--- config.mk ---
export PLATFORM = ihp-sg13g2
export DESIGN_NAME = bpb_update_queue
export DESIGN_NICKNAME = d
export VERILOG_FILES = /design/src/rtl/bpb_update_queue.sv
export SDC_FILE = /design/constraint.sdc
export NUM_CORES = 1
export LEC_CHECK = 0
export BUFFER_PORTS_ARGS = -buffer_cell sg13g2_buf_2
export CAP_MARGIN = 20
export CORE_AREA = 20 20 487 490
export DETAILED_ROUTE_END_ITERATION = 8
export DIE_AREA = 0 0 507 510
export PLACE_DENSITY = 0.37
export SYNTH_ARGS = -nofsm -noshare
export SYNTH_HDL_FRONTEND = slang
export SYNTH_SLANG_ARGS = --single-unit
--- constraint.sdc ---
create_clock -name clk -period 2 [get_ports clk]
set_input_delay 0.2 -clock clk [delete_from_list [all_inputs] [get_ports clk]]
set_output_delay 0.2 -clock clk [all_outputs]
set_load 0.005 [all_outputs]
--- src/rtl/bpb_update_queue.sv ---
// Write-side feeder for the branch prediction buffer: queues up to two resolved
// branches per cycle and drains them in program order, one per cycle, onto the
// single BPB commit port. Optional same-cycle bypass when empty: BPB_UPDATE_BYPASS_EN.
module bpb_update_queue #(
  parameter  int DEPTH = 8,
  localparam int PTR_W = $clog2(DEPTH)
) (
  input  logic                  clk,
  input  logic                  reset,
  input  logic [1:0]            in_valid,
  input  logic [1:0][31:0]      in_pc,
  input  logic [1:0][32:0]      in_result,
  output logic                  in_ready,
  input  logic                  flush,
  input  logic                  stall,
  output logic                  wen,
  output logic [31:0]           pc_commit,
  output logic [32:0]           destpc_commit,
  output logic [PTR_W:0]        count,
  output logic                  overflow
);

  logic [64:0]      mem_q [DEPTH];
  logic [PTR_W-1:0] rd_ptr_q, rd_ptr_d;
  logic [PTR_W-1:0] wr_ptr_q, wr_ptr_d;
  logic [PTR_W:0]   count_q, count_d;
  logic             overflow_q, overflow_d;

  logic             pop;
  logic             bypass;
  logic [1:0]       push_vec;
  logic [1:0]       push_num;
  logic             we0, we1;
  logic [PTR_W-1:0] wa0, wa1;
  logic [64:0]      wd0, wd1;
  logic [64:0]      head;

  // Readiness looks only at the registered occupancy; a same-cycle pop frees nothing.
  assign in_ready = (count_q <= (PTR_W+1)'(DEPTH - 2));
  assign head     = mem_q[rd_ptr_q];
  assign pop      = (count_q != '0) && !stall;
  assign count    = count_q;
  assign overflow = overflow_q;

`ifdef BPB_UPDATE_BYPASS_EN
  logic [64:0] bypass_entry;
  assign bypass       = (count_q == '0) && !flush && (|in_valid);
  assign bypass_entry = in_valid[0] ? {in_pc[0], in_result[0]} : {in_pc[1], in_result[1]};
`else
  assign bypass = 1'b0;
`endif

  always_comb begin
    wen           = 1'b0;
    pc_commit     = '0;
    destpc_commit = '0;
    if (count_q != '0) begin
      wen                        = 1'b1;
      {pc_commit, destpc_commit} = head;
    end
`ifdef BPB_UPDATE_BYPASS_EN
    else if (bypass) begin
      wen                        = 1'b1;
      {pc_commit, destpc_commit} = bypass_entry;
    end
`endif
  end

  // A bypassed entry consumed by the BPB this cycle is removed before enqueueing.
  always_comb begin
    push_vec = in_valid;
    if (bypass && !stall) begin
      push_vec = in_valid[0] ? {in_valid[1], 1'b0} : 2'b00;
    end
  end

  always_comb begin
    rd_ptr_d   = rd_ptr_q;
    wr_ptr_d   = wr_ptr_q;
    count_d    = count_q;
    overflow_d = overflow_q;
    push_num   = 2'd0;
    we0        = 1'b0;
    we1        = 1'b0;
    wa0        = wr_ptr_q;
    wa1        = wr_ptr_q + PTR_W'(1);
    wd0        = {in_pc[0], in_result[0]};
    wd1        = {in_pc[1], in_result[1]};
    if (flush) begin
      rd_ptr_d = '0;
      wr_ptr_d = '0;
      count_d  = '0;
    end else begin
      if ((|in_valid) && !in_ready) begin
        overflow_d = 1'b1;
      end
      if (in_ready) begin
        case (push_vec)
          2'b01:   we0 = 1'b1;
          2'b10: begin
            we1 = 1'b1;
            wa1 = wr_ptr_q;
          end
          2'b11: begin
            we0 = 1'b1;
            we1 = 1'b1;
          end
          default: ;
        endcase
      end
      push_num = {1'b0, we0} + {1'b0, we1};
      wr_ptr_d = wr_ptr_q + PTR_W'(push_num);
      rd_ptr_d = rd_ptr_q + PTR_W'(pop);
      count_d  = count_q + (PTR_W+1)'(push_num) - (PTR_W+1)'(pop);
    end
  end

  always_ff @(posedge clk or posedge reset) begin
    if (reset) begin
      rd_ptr_q   <= '0;
      wr_ptr_q   <= '0;
      count_q    <= '0;
      overflow_q <= 1'b0;
    end else begin
      rd_ptr_q   <= rd_ptr_d;
      wr_ptr_q   <= wr_ptr_d;
      count_q    <= count_d;
      overflow_q <= overflow_d;
    end
  end

  always_ff @(posedge clk) begin
    if (we0) mem_q[wa0] <= wd0;
    if (we1) mem_q[wa1] <= wd1;
  end

endmodule

==> Yosys cells after proc, flatten, opt, wreduce, memory -nomap -nowiden <==
Memories as Yosys holds them, arrays and structs flattened.
Cells that the tools add are included.
{ "totals": {"ff_bits": 11, "mem_bits_rw": 520, "output_inout_bits": 72, "elab_cells": 46, "memories": 1} }
{ "op_classes": {"addsub": 6, "magnitude_cmp": 1, "n_eq_ne": 3, "n_mux": 21, "bitwise_logic": 1, "n_reduce_logical": 9} }
{ "mem_list": {"columns": ["memory", "depth", "word_bits", "rd", "rd_ports_with_merged_regs", "wr", "line", "source"], "rows": [
  ["mem_q", 8, 65, 1, 0, 2, "23", "logic [64:0] mem_q [DEPTH];"]
]} }
{ "op_table": {"columns": ["cell", "n"], "rows": [
  ["33-bit two-way mux", 1],
  ["32-bit two-way mux", 1],
  ["3-bit two-way mux", 5],
  ["1-bit two-way mux", 13],
  ["2-bit OR reduction", 3],
  ["4-bit by 2-bit adder with 4-bit output", 1],
  ["2-bit equality test, second input constant", 2],
  ["4-bit by 3-bit less-or-equal comparator with 1-bit output, second input constant", 1],
  ["4-bit two-way mux", 1],
  ["4-bit nonzero test", 1],
  ["4-bit by 1-bit subtractor with 4-bit output", 1],
  ["3-bit by 1-bit adder with 3-bit output", 1],
  ["3-bit by 1-bit adder with 3-bit output, second input constant", 1],
  ["3-bit by 2-bit adder with 3-bit output", 1],
  ["1-bit by 1-bit adder with 2-bit output", 1],
  ["2-bit by 1-bit equality test with 1-bit output, second input constant", 1],
  ["1-bit logical AND", 2],
  ["1-bit zero test", 2],
  ["2-bit AND reduction", 1],
  ["1-bit NOT", 1]
]} }

==> Longest topological paths before layout <==
Gate-level depths: netlist (run 1).
{ "depth": {"depth_word": 9, "ltp_mapped": 12, "ltp_nobuf": 5} }

==> Worst setup path before layout (run 1) <==
Ideal clock, no wire load.
{ "synth_timing": {"path_kind": "register to register", "from": "register count_q[0], in the netlist count[0]", "to": "memory mem_q[7][14]", "t_arrival_ps": 1287, "t_required_ps": 1878, "setup_slack_ps": 591, "stages_incl_launch_ff": 13, "path_buffers": 7, "cell_sequence": "dfrbpq_1 > buf_16 > and3_2 > buf_8 > nor4_2 > buf_8 > and3_2 > buf_2 > or2_2 > buf_8 > buf_16 > buf_16 > o21ai_1"} }
{ "synth_lines": {"columns": ["item", "line", "source"], "rows": [
  ["from (decl)", "26", "logic [PTR_W:0] count_q, count_d;"],
  ["from (signal assigned)", "127", "count_q <= count_d;"],
  ["to (decl)", "23", null]
]} }

==> reports/metrics.yaml, run 1 <==
yosys:
  synth_warnings: 1
  yosysSeqAreaShare_pct: 48.10
  synth_compound_area_share_pct: 18.68
  muxShareOfSynthArea_pct: 13.59
  synth-simple-area-share_pct: 8.380
  ys_ff_latch: 531
  synth_xor_area_share_pct: 0.2684
  netlist_instances: 2956
  netlist_area_um2: 54090
  synth.distinct_cells: 34
  syn_avg_cell_area_um2: 18.30
  synth_comb_area_leader: "compound AO/OA/AOI/OAI gates"
outcome:
  outcome: "finished with violations"
  failed_checks: "max-fanout violations"
worst_setup_path:
  critPathKind: "in2reg"
  reg2reg_from: "wa0[2]$_DFF_PP0_"
  reg2reg_depth: 8
  path_common_cell: "buf_1"
  worstPathArrival_ns: 2.08
  worst-path-max-fanout: 8
  cp_cell_sequence: "dlygate4sd3_1 > buf_2 > buf_1 > nor4_2 > and2_1 > buf_1 > buf_1 > a22oi_1 > o21ai_1"
  required_ns: 2.21
  reg2reg_setup_slack_ns: 0.20
  endpoint_kind: "flip-flop"
  cp_slowest_cell: "dlygate4sd3_1"
  cp-start-kind: "input pin"
  r2r_end: "mem_q[5][51]$_DFFE_PP_"
  crit_buf_inv: 5
  slowest_delay_ns: 0.40
  path_delay_family: "buffers and inverters"
flow_run:
  drv_cap: 0
detailed_routing:
  drt_drc_violations_left: 0
  vias_per_cell: 5.975
  firstDrtPassIters: 4
  routed_wl_um: 146000
  wl_per_cell_um: 37.88
  dr_total_vias: 23020
  ant_nets: 0
  drtIter0Drc: 869
final_layout:
  register_area_um2: 26010
  instances_no_fill: 3853
  num-fill-cells: 14440
  multi_input_area_um2: 22150
  syn2layout_area_growth_pct: 18.81
  fin_nets: 3974
  layout-drive-gt1-share_pct: 12.00
pwr:
  power_density_nw_per_um2: 650.7
  p_leak_nw: 9894
  power_mw: 41.82
  ir_drop_uv: 26620
sta:
  worstMarginPinSlew_ns: 0.3973
  fin_crit_ns: 1.863
  setup_viol: 0
  finalCritPeriodShare_pct: 93.14
  max_freq_mhz: 536.8
  finalWorstSetupSlack_ns: 0.1372
  slew_headroom_pct: 84.15
  rsz0062_at_grt: "no"
  hold_viol: 0
  tns_ns: 0
  drv_fanout: 1
  slew_violations: 0
  hold_slack_ns: 0.08386
  clock_skew_ns: 0.01080
global_routing:
  grt_pass1_wl_um: 207800
  grt_pass1_vias: 24980
  grt_remaining_overflow: 0
  grt_max_degree: 17
  grt.total_usage_pct: 7.216
  antenna_found_initial: 3
placed_design:
  hpwl_um: 116200
  io_buffers: 207
  place_congestion: 0.4946
  place_worst_setup_slack_ns: 0.1519
  placedCellCount: 3703
floorplanning:
  start_util_pct: 24.94
  dieArea_um2: 258600
  die_w_um: 507
  io_pins: 208
  coreArea_um2: 216900
  nWellTaps: 0
  fp.dieH_um: 510
  rows: 123
worst_hold_path:
  min_to: "mem_q[0][13]$_DFFE_PP_"
  worstHoldPathType: "in2reg"
  hold_path.startpoint: "in_result[46]"
  hold_path_depth: 3
clocking:
  clk_pin_slew_ns: 0.03
  insertion_delay_ns: 0.36
  cts_buffers: 84
  cts-htree-levels: 4
  cts_sinks: 531
  cts_tree: "built"
  clockBufferDepth: 3
  clockRootBuffer: "buf_16"
-- through the flow --
| step | util [%] | instance area, um^2 |
|---|---|---|
| after detailed placement | 27.19 | 58970 |
| final | 29.63 | 64270 |
| after global routing | 29.63 | 64270 |
| after floorplan | - | 57860 |
| after global placement | 27.19 | 58970 |
| after CTS | 29.61 | 64220 |
-- cells in the final DEF (no fill, tap or decap) --
| master | Yosys | final |
|---|---|---|
| nor4_1 | 2 | 1 |
| o21ai_1 | 134 | 134 |
| buf_2 | 120 | 280 |
| nor2b_1 | 13 | 13 |
| and3_1 | 1 | 1 |
| buf_16 | 14 | 97 |
| and3_2 | 2 | 2 |
| antennanp | 0 | 2 |
| dlygate4sd3_1 | 0 | 48 |
| xor2_1 | 4 | 4 |
| nand3b_1 | 1 | 1 |
| buf_1 | 189 | 297 |
| a221oi_1 | 132 | 132 |
| buf_8 | 38 | 32 |
| tiehi | 1 | 520 |
| nor4_2 | 3 | 4 |
| and2_1 | 141 | 141 |
| a21oi_1 | 449 | 449 |
| buf_4 | 58 | 40 |
| nand4_1 | 1 | 1 |
| inv_2 | 0 | 1 |
| nand2b_1 | 70 | 70 |
| mux2_1 | 132 | 132 |
| mux4_1 | 130 | 130 |
| nand2_2 | 4 | 4 |
| xnor2_1 | 6 | 6 |
| or2_1 | 6 | 6 |
| or2_2 | 1 | 1 |
| nor3_2 | 1 | 1 |
| nor2_1 | 88 | 88 |
| nand2_1 | 200 | 200 |
| nand3_1 | 10 | 10 |
| dfrbpq_1 | 531 | 531 |
| a21o_1 | 1 | 1 |
| a22oi_1 | 266 | 266 |
| nor3_1 | 5 | 5 |
| inv_1 | 202 | 202 |
-- state kept, by name, indices dropped and copies added (netlist names) --
register,count
rd_ptr_q,3
mem_q,520
wa0,3
overflow,1
count,4
-- cells by family after synthesis --
kind of cell | Yosys count
mux | 262
xor+xnor | 10
simple gates | 549
flops | 531
other cells | 1
compound gates | 982
buf+inv | 621
-- cells in the mapped netlist --
cell type    n  share of area [%]
nor3_1       5              0.084
nand3_1     10               0.17
a21oi_1    449                7.5
inv_1      202                2.0
and3_1       1              0.023
and3_2       2              0.047
buf_8       38                1.7
a22oi_1    266                5.3
buf_4       58                1.6
mux2_1     132                4.4
nor4_1       2              0.040
mux4_1     130                9.2
or2_2        1              0.020
a221oi_1   132                3.5
nand2_1    200                2.7
and2_1     141                2.4
tiehi        1              0.013
dfrbpq_1   531                 48
nand4_1      1              0.020
o21ai_1    134                2.2
nand3b_1     1              0.023
xnor2_1      6               0.16
nand2_2      4              0.081
nor3_2       1              0.030
nor2_1      88                1.2
buf_2      120                2.0
nand2b_1    70                1.2
xor2_1       4               0.11
or2_1        6               0.10
buf_1      189                2.5
a21o_1       1              0.023
nor4_2       3               0.12
buf_16      14                1.2
nor2b_1     13               0.22
-- layer usage --
metal   track usage, %  routed length, um
Metal4         0.04003               1328
Metal2           16.80              76070
Metal5               0                 64
Metal3           12.42              68500
-- worst register-to-register path: stages, from the launching register on --
cell      delay (ns)
dfrbpq_1        0.24
inv_1           0.12
nor4_2          0.20
buf_1           0.17
buf_1           0.25
buf_1           0.22
buf_1           0.25
a221oi_1        0.13
a21oi_1         0.08
-- report_power, final --
| group | internal, mW | switching, mW |
|---|---|---|
| Clock | 7.08 | 3.66 |
| Combinational | 4.38 | 3.80 |
| Sequential | 20.9 | 1.96 |
-- final cells by class --
| cell class | instances | area share (%) |
|---|---|---|
| flip-flops and latches | 531 | 40.47 |
| multi-input cells | 1803 | 34.46 |
| repair buffers | 696 | 10.57 |
| clock buffers | 98 | 6.883 |
| tie cells | 520 | 5.872 |
| inverters | 202 | 1.711 |
| diodes | 2 | 0.01694 |
| clock inverters | 1 | 0.01129 |
-- what timing repair did --
action	4_1_cts	5_1_grt
setup buffers	1	0
pin swaps	1	0
hold buffers	48	0
gates resized for setup	4	12
endpoints found under the hold margin	96	0
setup endpoints to repair	56	43
-- how the worst max path moves through the flow --
| stage | startpoint | end | slack (ns) | cells after the start |
|---|---|---|---|---|
| 2_1_floorplan | count[0]$_DFF_PP0_ | mem_q[7][14]$_DFFE_PP_ | 0.59 | 12 |
| 3_3_place_gp | in_valid[0] | mem_q[3][44]$_DFFE_PP_ | 0.15 | 8 |
| 3_5_place_dp | in_valid[0] | mem_q[3][44]$_DFFE_PP_ | 0.15 | 8 |
| 4_1_cts | rd_ptr_q[2]$_DFF_PP0_ | destpc_commit[24] | 0.004 | 6 |
| 5_1_grt | rd_ptr_q[1]$_DFF_PP0_ | pc_commit[15] | 0.004 | 6 |
| 6_report | flush | mem_q[7][3]$_DFFE_PP_ | 0.14 | 9 |
Note: power is estimated with default switching activity, not from simulation.
==> run 2, diff against run 1 <==
--- a/config.mk
+++ b/config.mk
@@ -7,10 +7,10 @@
 export LEC_CHECK = 0
 export BUFFER_PORTS_ARGS = -buffer_cell sg13g2_buf_2
 export CAP_MARGIN = 20
-export CORE_AREA = 20 20 487 490
+export CORE_AREA = 20 20 415 418
 export DETAILED_ROUTE_END_ITERATION = 8
-export DIE_AREA = 0 0 507 510
-export PLACE_DENSITY = 0.37
+export DIE_AREA = 0 0 435 438
+export PLACE_DENSITY = 0.48
 export SYNTH_ARGS = -nofsm -noshare
 export SYNTH_HDL_FRONTEND = slang
 export SYNTH_SLANG_ARGS = --single-unit
==> run 2 against run 1 <==
Effect of this change: critical path type unchanged; largest cell class unchanged; wire length fell by 7.6%; register-to-register slack about the same; the run still ends with max-fanout violations unresolved; sequential share of layout area about the same; highest routed layer unchanged.
==> reports/metrics.yaml, run 2 (synthesis gave the netlist of run 1 again) <==
global_routing:
  grt_pass1_wl_um: 197000  # was 207800 um
  grt_remaining_overflow: 0  # unchanged
  grt_pass1_vias: 24660  # was 24980
  antenna_found_initial: 0  # was 3
  grt_max_degree: 17  # unchanged
  grt.total_usage_pct: 9.111  # was 7.216%
outcome:
  outcome: "finished with violations"  # unchanged
  failed_checks: "max-fanout violations"  # unchanged
flow_run:
  drv_cap: 0  # unchanged
floorplanning:
  start_util_pct: 34.87  # was 24.94%
  io_pins: 208  # unchanged
  coreArea_um2: 155100  # was 216900 um^2
  die_w_um: 435  # was 507 um
  dieArea_um2: 190500  # was 258600 um^2
  nWellTaps: 0  # unchanged
  rows: 104  # was 123
  fp.dieH_um: 438  # was 510 um
worst_setup_path:
  critPathKind: "in2reg"  # unchanged
  slowest_delay_ns: 0.38  # was 0.40 ns
  required_ns: 2.21  # about the same
  cp_cell_sequence: "dlygate4sd3_1 > buf_2 > buf_1 > nor4_2 > and2_1 > buf_8 > buf_8 > buf_1 > buf_1 > a21oi_1"  # was dlygate4sd3_1 > buf_2 > buf_1 > nor4_2 > and2_1 > buf_1 > buf_1 > a22oi_1 > o21ai_1
  worst-path-max-fanout: 8  # unchanged
  cp_slowest_cell: "and2_1"  # was dlygate4sd3_1
  path_delay_family: "buffers and inverters"  # unchanged
  endpoint_kind: "flip-flop"  # unchanged
  cp-start-kind: "input pin"  # unchanged
  crit_buf_inv: 7  # was 5
  path_common_cell: "buf_1"  # unchanged
  worstPathArrival_ns: 2.04  # was 2.08 ns
final_layout:
  n_antenna_cell: 0  # was 2
  final_cell_mix: "dfrbpq_1 (530), tiehi (520), a21oi_1 (449), buf_1 (307), buf_2 (298)"  # was dfrbpq_1 (531), tiehi (520), a21oi_1 (449), buf_1 (297), buf_2 (280)
  layout-drive-gt1-share_pct: 12.75  # was 12.00%
  instances_no_fill: 3851  # was 3853
  fin_nets: 3975  # was 3974
  final_common_cell: "dfrbpq_1"  # unchanged
  largest_register: "mem_q"  # unchanged
  largest_register_ffs: 520  # unchanged
  syn2layout_area_growth_pct: 18.78  # was 18.81%
sta:
  clock_skew_ns: 0.01168  # was 0.01080 ns
  slew_violations: 0  # unchanged
  max_freq_mhz: 545.5  # was 536.8 MHz
  rsz0062_at_grt: "no"  # unchanged
  finalWorstSetupSlack_ns: 0.1669  # was 0.1372 ns
  fin_crit_ns: 1.833  # was 1.863 ns
  setup_viol: 0  # unchanged
  slew_headroom_pct: 84.86  # was 84.15%
  finalCritPeriodShare_pct: 91.66  # was 93.14%
  tns_ns: 0  # unchanged
  drv_fanout: 1  # unchanged
  hold_slack_ns: 0.07491  # was 0.08386 ns
  hold_viol: 0  # unchanged
  worstMarginPinSlew_ns: 0.3797  # was 0.3973 ns
clocking:
  cts_tree: "built"  # unchanged
  clk_pin_slew_ns: 0.03  # about the same
  clockRootBuffer: "buf_16"  # unchanged
  cts_sinks: 531  # unchanged
  insertion_delay_ns: 0.35  # was 0.36 ns
  cts_setup_buffers: 0  # was 1
  cts-htree-levels: 4  # unchanged
  cts_buffers: 84  # unchanged
  clockBufferDepth: 3  # unchanged
detailed_routing:
  firstDrtPassIters: 4  # unchanged
  drt_drc_violations_left: 0  # unchanged
  wl_per_cell_um: 35.02  # was 37.88 um
  dr_total_vias: 23350  # was 23020
  vias_per_cell: 6.064  # was 5.975
  drtIter0Drc: 1060  # was 869
  routed_wl_um: 134900  # was 146000 um
  ant_nets: 0  # unchanged
placed_design:
  place_worst_setup_slack_ns: 0.1281  # was 0.1519 ns
  placedCellCount: 3743  # was 3703
  io_buffers: 207  # unchanged
  hpwl_um: 107700  # was 116200 um
  place_congestion: 0.4993  # was 0.4946
pwr:
  p_leak_nw: 6068  # was 9894 nW
  power_density_nw_per_um2: 648.5  # was 650.7 nW/um^2
  ir_drop_uv: 10340  # was 26620 uV
worst_hold_path:
  worstHoldPathType: "in2reg"  # unchanged
==> run 2: changes by cell type in the layout (fill, tap and decap cells not counted) <==
cell / previous run / this run
buf_8: 32 / 50
buf_1: 297 / 307
dlygate4sd3_1: 48 / 10
inv_2: 1 / 0
dfrbpq_1: 531 / 530
buf_16: 97 / 99
dfrbpq_2: 0 / 1
buf_4: 40 / 31
buf_2: 280 / 298
antennanp: 2 / 0
==> run 2: cell type report <==
cell class,instances,area (um^2)
multi-input combinational,1803,22150
clock buffer,98,4445
inverter,202,1100
timing repair buffer,697,6770
tie,520,3774
fill,9506,90860
sequential,531,26010
==> run 2: layer usage <==
metal / global-route usage, % / wire [um]
Metal5: 0 / 17
Metal4: 0 / 1660
Metal3: 15.30 / 62120
Metal2: 21.75 / 71080
==> run 2: timing repair <==
action,in CTS,in global routing
resized for setup,1,3
hold buffers,4,6
pin swaps,0,0
hold endpoints to repair,5,9
endpoints found under the setup margin,1,29
==> run 2: final timing paths <==
| check | cells after the start | to | start | slack (ns) |
|---|---|---|---|---|
| setup reg to reg | 9 | mem_q[5][53]$_DFFE_PP_ | count[3]$_DFF_PP0_ | 0.21 |
| hold / removal | 3 | mem_q[0][37]$_DFFE_PP_ | in_pc[36] | 0.07 |
| max in group asynchronous | 3 | rd_ptr_q[1]$_DFF_PP0_ | reset | 1.53 |
| hold reg to reg | 2 | mem_q[4][12]$_DFFE_PP_ | mem_q[4][12]$_DFFE_PP_ | 0.29 |
| setup / recovery | 10 | mem_q[5][53]$_DFFE_PP_ | flush | 0.17 |
| min in group asynchronous | 2 | overflow$_DFFE_PP0P_ | reset | 0.23 |
==> run 2: per-stage QoR <==
| step | utilization, % | total power [mW] | area [um^2] |
|---|---|---|---|
| after floorplan | - | 28.07 | 57860 |
| after global placement | 38.43 | 31.07 | 59600 |
| after detailed placement | 38.44 | 31.14 | 59620 |
| after CTS | 41.35 | 41.90 | 64140 |
| after global routing | 41.42 | 43.55 | 64250 |
| final | 41.42 | 41.67 | 64250 |
==> run 2: power by group <==
part	switching, mW	internal [mW]
clock	3.58	7.11
sequential	1.88	20.9
combinational	3.77	4.40
==> run 2: worst min-delay path, delay by kind of cell <==
family | cells | cell delay (ns)
AOI/OAI and AO/OA | 1 | 0.03
buffers and inverters | 1 | 0.08
and+or+nand+nor | 1 | 0.06
==> run 3, diff against run 2 <==
==> constraint.sdc (replaced) <==
create_clock -name clk -period 2.35 [get_ports clk]
set_input_delay 0.235 -clock clk [delete_from_list [all_inputs] [get_ports clk]]
set_output_delay 0.235 -clock clk [all_outputs]
set_load 0.005 [all_outputs]
==> run 3 against run 2 <==
Effect of this change: critical endpoint is now destpc_commit[32]; first-iteration DRC count increased by 2.5%; the flow still finishes with violations (max-fanout violations); sequential power down 15%; hold slack better by 0.036 ns; critical path depth shrank 3; critical path type is now reg2out.
==> reports/metrics.yaml, run 3 (synthesis gave the netlist of run 1 again) <==
outcome:
  outcome: "finished with violations"  # unchanged
  failed_checks: "max-fanout violations"  # unchanged
final_layout:
  instances_no_fill: 3824  # was 3851
  final_cell_mix: "dfrbpq_1 (531), tiehi (520), a21oi_1 (449), buf_1 (356), buf_2 (287)"  # was dfrbpq_1 (530), tiehi (520), a21oi_1 (449), buf_1 (307), buf_2 (298)
  layout-drive-gt1-share_pct: 11.06  # was 12.75%
  largest_register_ffs: 520  # unchanged
  n_antenna_cell: 0  # unchanged
  largest_register: "mem_q"  # unchanged
  final_common_cell: "dfrbpq_1"  # unchanged
  fin_nets: 3948  # was 3975
  syn2layout_area_growth_pct: 16.76  # was 18.78%
  design_area_um2: 63160  # was 64250 um^2
  num-fill-cells: 9552  # was 9506
worst_setup_path:
  endpoint_kind: "output port"  # was flip-flop
  worst-path-max-fanout: 8  # unchanged
  worstPathArrival_ns: 1.83  # was 2.04 ns
  reg2reg_depth: 8  # was 9
  cp_slowest_cell: "dfrbpq_1"  # was and2_1
  path_common_cell: "buf_2"  # was buf_1
  slowest_delay_ns: 0.42  # was 0.38 ns
  critPathKind: "reg2out"  # was in2reg
  required_ns: 2.12  # was 2.21 ns
  cp-start-kind: "flip-flop"  # was input pin
  cp_cell_sequence: "buf_2 > buf_2 > buf_2 > mux4_1 > nand2_1 > a21oi_1 > buf_2"  # was dlygate4sd3_1 > buf_2 > buf_1 > nor4_2 > and2_1 > buf_8 > buf_8 > buf_1 > buf_1 > a21oi_1
sta:
  worstMarginPinSlew_ns: 0.5475  # was 0.3797 ns
  slew_violations: 0  # unchanged
  hold_viol: 0  # unchanged
  clock_skew_ns: 0.007841  # was 0.01168 ns
  rsz0062_at_grt: "no"  # unchanged
  tns_ns: 0  # unchanged
  drv_fanout: 1  # unchanged
  slew_headroom_pct: 78.17  # was 84.86%
  setup_viol: 0  # unchanged
  fin_crit_ns: 2.061
  max_freq_mhz: 485.1
  finalCritPeriodShare_pct: 87.71
floorplanning:
  coreArea_um2: 155100  # unchanged
  rows: 104  # unchanged
  die_w_um: 435  # unchanged
  io_pins: 208  # unchanged
  start_util_pct: 34.87  # unchanged
  dieArea_um2: 190500  # unchanged
  nWellTaps: 0  # unchanged
  fp.dieH_um: 438  # unchanged
detailed_routing:
  vias_per_cell: 6.157  # was 6.064
  wl_per_cell_um: 35.36  # was 35.02 um
  drt_drc_violations_left: 0  # unchanged
  firstDrtPassIters: 4  # unchanged
  routed_wl_um: 135200  # was 134900 um
  drtIter0Drc: 1087  # was 1060
  ant_nets: 0  # unchanged
  dr_total_vias: 23550  # was 23350
clocking:
  cts_setup_buffers: 0  # unchanged
  cts-htree-levels: 4  # unchanged
  clockBufferDepth: 3  # unchanged
  cts_sinks: 531  # unchanged
  clockRootBuffer: "buf_16"  # unchanged
  clk_pin_slew_ns: 0.03  # about the same
  insertion_delay_ns: 0.34  # was 0.35 ns
  cts_buffers: 84  # unchanged
  cts_tree: "built"  # unchanged
pwr:
  p_leak_nw: 6096  # was 6068 nW
  ir_drop_uv: 11970  # was 10340 uV
  power_density_nw_per_um2: 559.3  # was 648.5 nW/um^2
placed_design:
  io_buffers: 207  # unchanged
  hpwl_um: 107700  # about the same
  placedCellCount: 3726  # was 3743
  post_dp_cell_area_um2: 58710  # was 59620 um^2
  place_congestion: 0.4987  # was 0.4993
flow_run:
  drv_cap: 0  # unchanged
global_routing:
  grt_max_degree: 17  # unchanged
  grt_pass1_vias: 24680  # was 24660
  antenna_found_initial: 2  # was 0
  grt.total_usage_pct: 9.134  # was 9.111%
  grt_remaining_overflow: 0  # unchanged
  grt_pass1_wl_um: 197100  # was 197000 um
worst_hold_path:
  worstHoldPathType: "in2reg"  # unchanged
  hold_path_depth: 3  # unchanged
-- run 3: changes by cell type in the layout (fill, tap and decap cells not counted), sizes merged --
cell | before | now
buf | 785 | 768
dlygate4sd3 | 10 | 0
-- run 3: layout make-up --
cell class              instances  area (um^2)  share of cell area (%)
flip-flops and latches        531        26010                   41.19
multi-input cells            1803        22140                   35.05
clock buffers                  98         4445                   7.038
tie cells                     520         3774                   5.975
inverters                     202         1100                   1.741
repair buffers                670         5688                   9.006
-- run 3: through the flow --
| stage | worst slack [ns] | hold WS, ns | utilization (%) | power, mW |
|---|---|---|---|---|
| 2_1_floorplan | 0.9408 | 0.2661 | - | 23.89 |
| 3_3_place_gp | 0.2985 | 0.2802 | 37.85 | 26.33 |
| 3_5_place_dp | 0.2868 | 0.2836 | 37.85 | 26.39 |
| 4_1_cts | 0.08609 | 0.02848 | 40.72 | 35.51 |
| 5_1_grt | 0.05896 | 0.03871 | 40.72 | 36.92 |
| 6_report | 0.2887 | 0.1108 | 40.72 | 35.32 |
-- run 3: critical path: cells and delay by family, from the launching register on --
family                 cells  cell delay [ns]
AOI/OAI and AO/OA          1             0.10
muxes                      1             0.12
and+or+nand+nor            1             0.06
DFF                        1             0.42
buffers and inverters      4             0.78
-- run 3: repair_timing --
item,4_1_cts,5_1_grt
endpoints found under the setup margin,0,3
hold buffers,0,0
gates resized for setup,0,1
-- run 3: power by group --
group          switching (mW)  total (mW)  internal [mW]
Sequential               1.59        19.4           17.8
Clock                    3.03        9.09           6.05
Combinational            3.19        6.83           3.64
Total                    7.81        35.3           27.5
-- run 3: final timing paths --
check / from / to / slack [ns]
hold / removal: in_pc[40] / mem_q[0][41]$_DFFE_PP_ / 0.11
setup / recovery: rd_ptr_q[0]$_DFF_PP0_ / destpc_commit[32] / 0.29
setup reg to reg: wa0[0]$_DFF_PP0_ / mem_q[2][58]$_DFFE_PP_ / 0.31
hold reg to reg: mem_q[4][63]$_DFFE_PP_ / mem_q[4][63]$_DFFE_PP_ / 0.29
max in group asynchronous: reset / rd_ptr_q[0]$_DFF_PP0_ / 1.87
min in group asynchronous: reset / overflow$_DFFE_PP0P_ / 0.17
-- run 3: per-layer routing --
metal	routed length, um	share of wire (%)	vias up	global-route usage [%]
Metal1	-	-	12330	-
Metal2	70450	52	10860	21.71
Metal3	62450	46	349	15.41
Metal4	2244	1.7	7	0.004406
Metal5	50	0.037	-	0
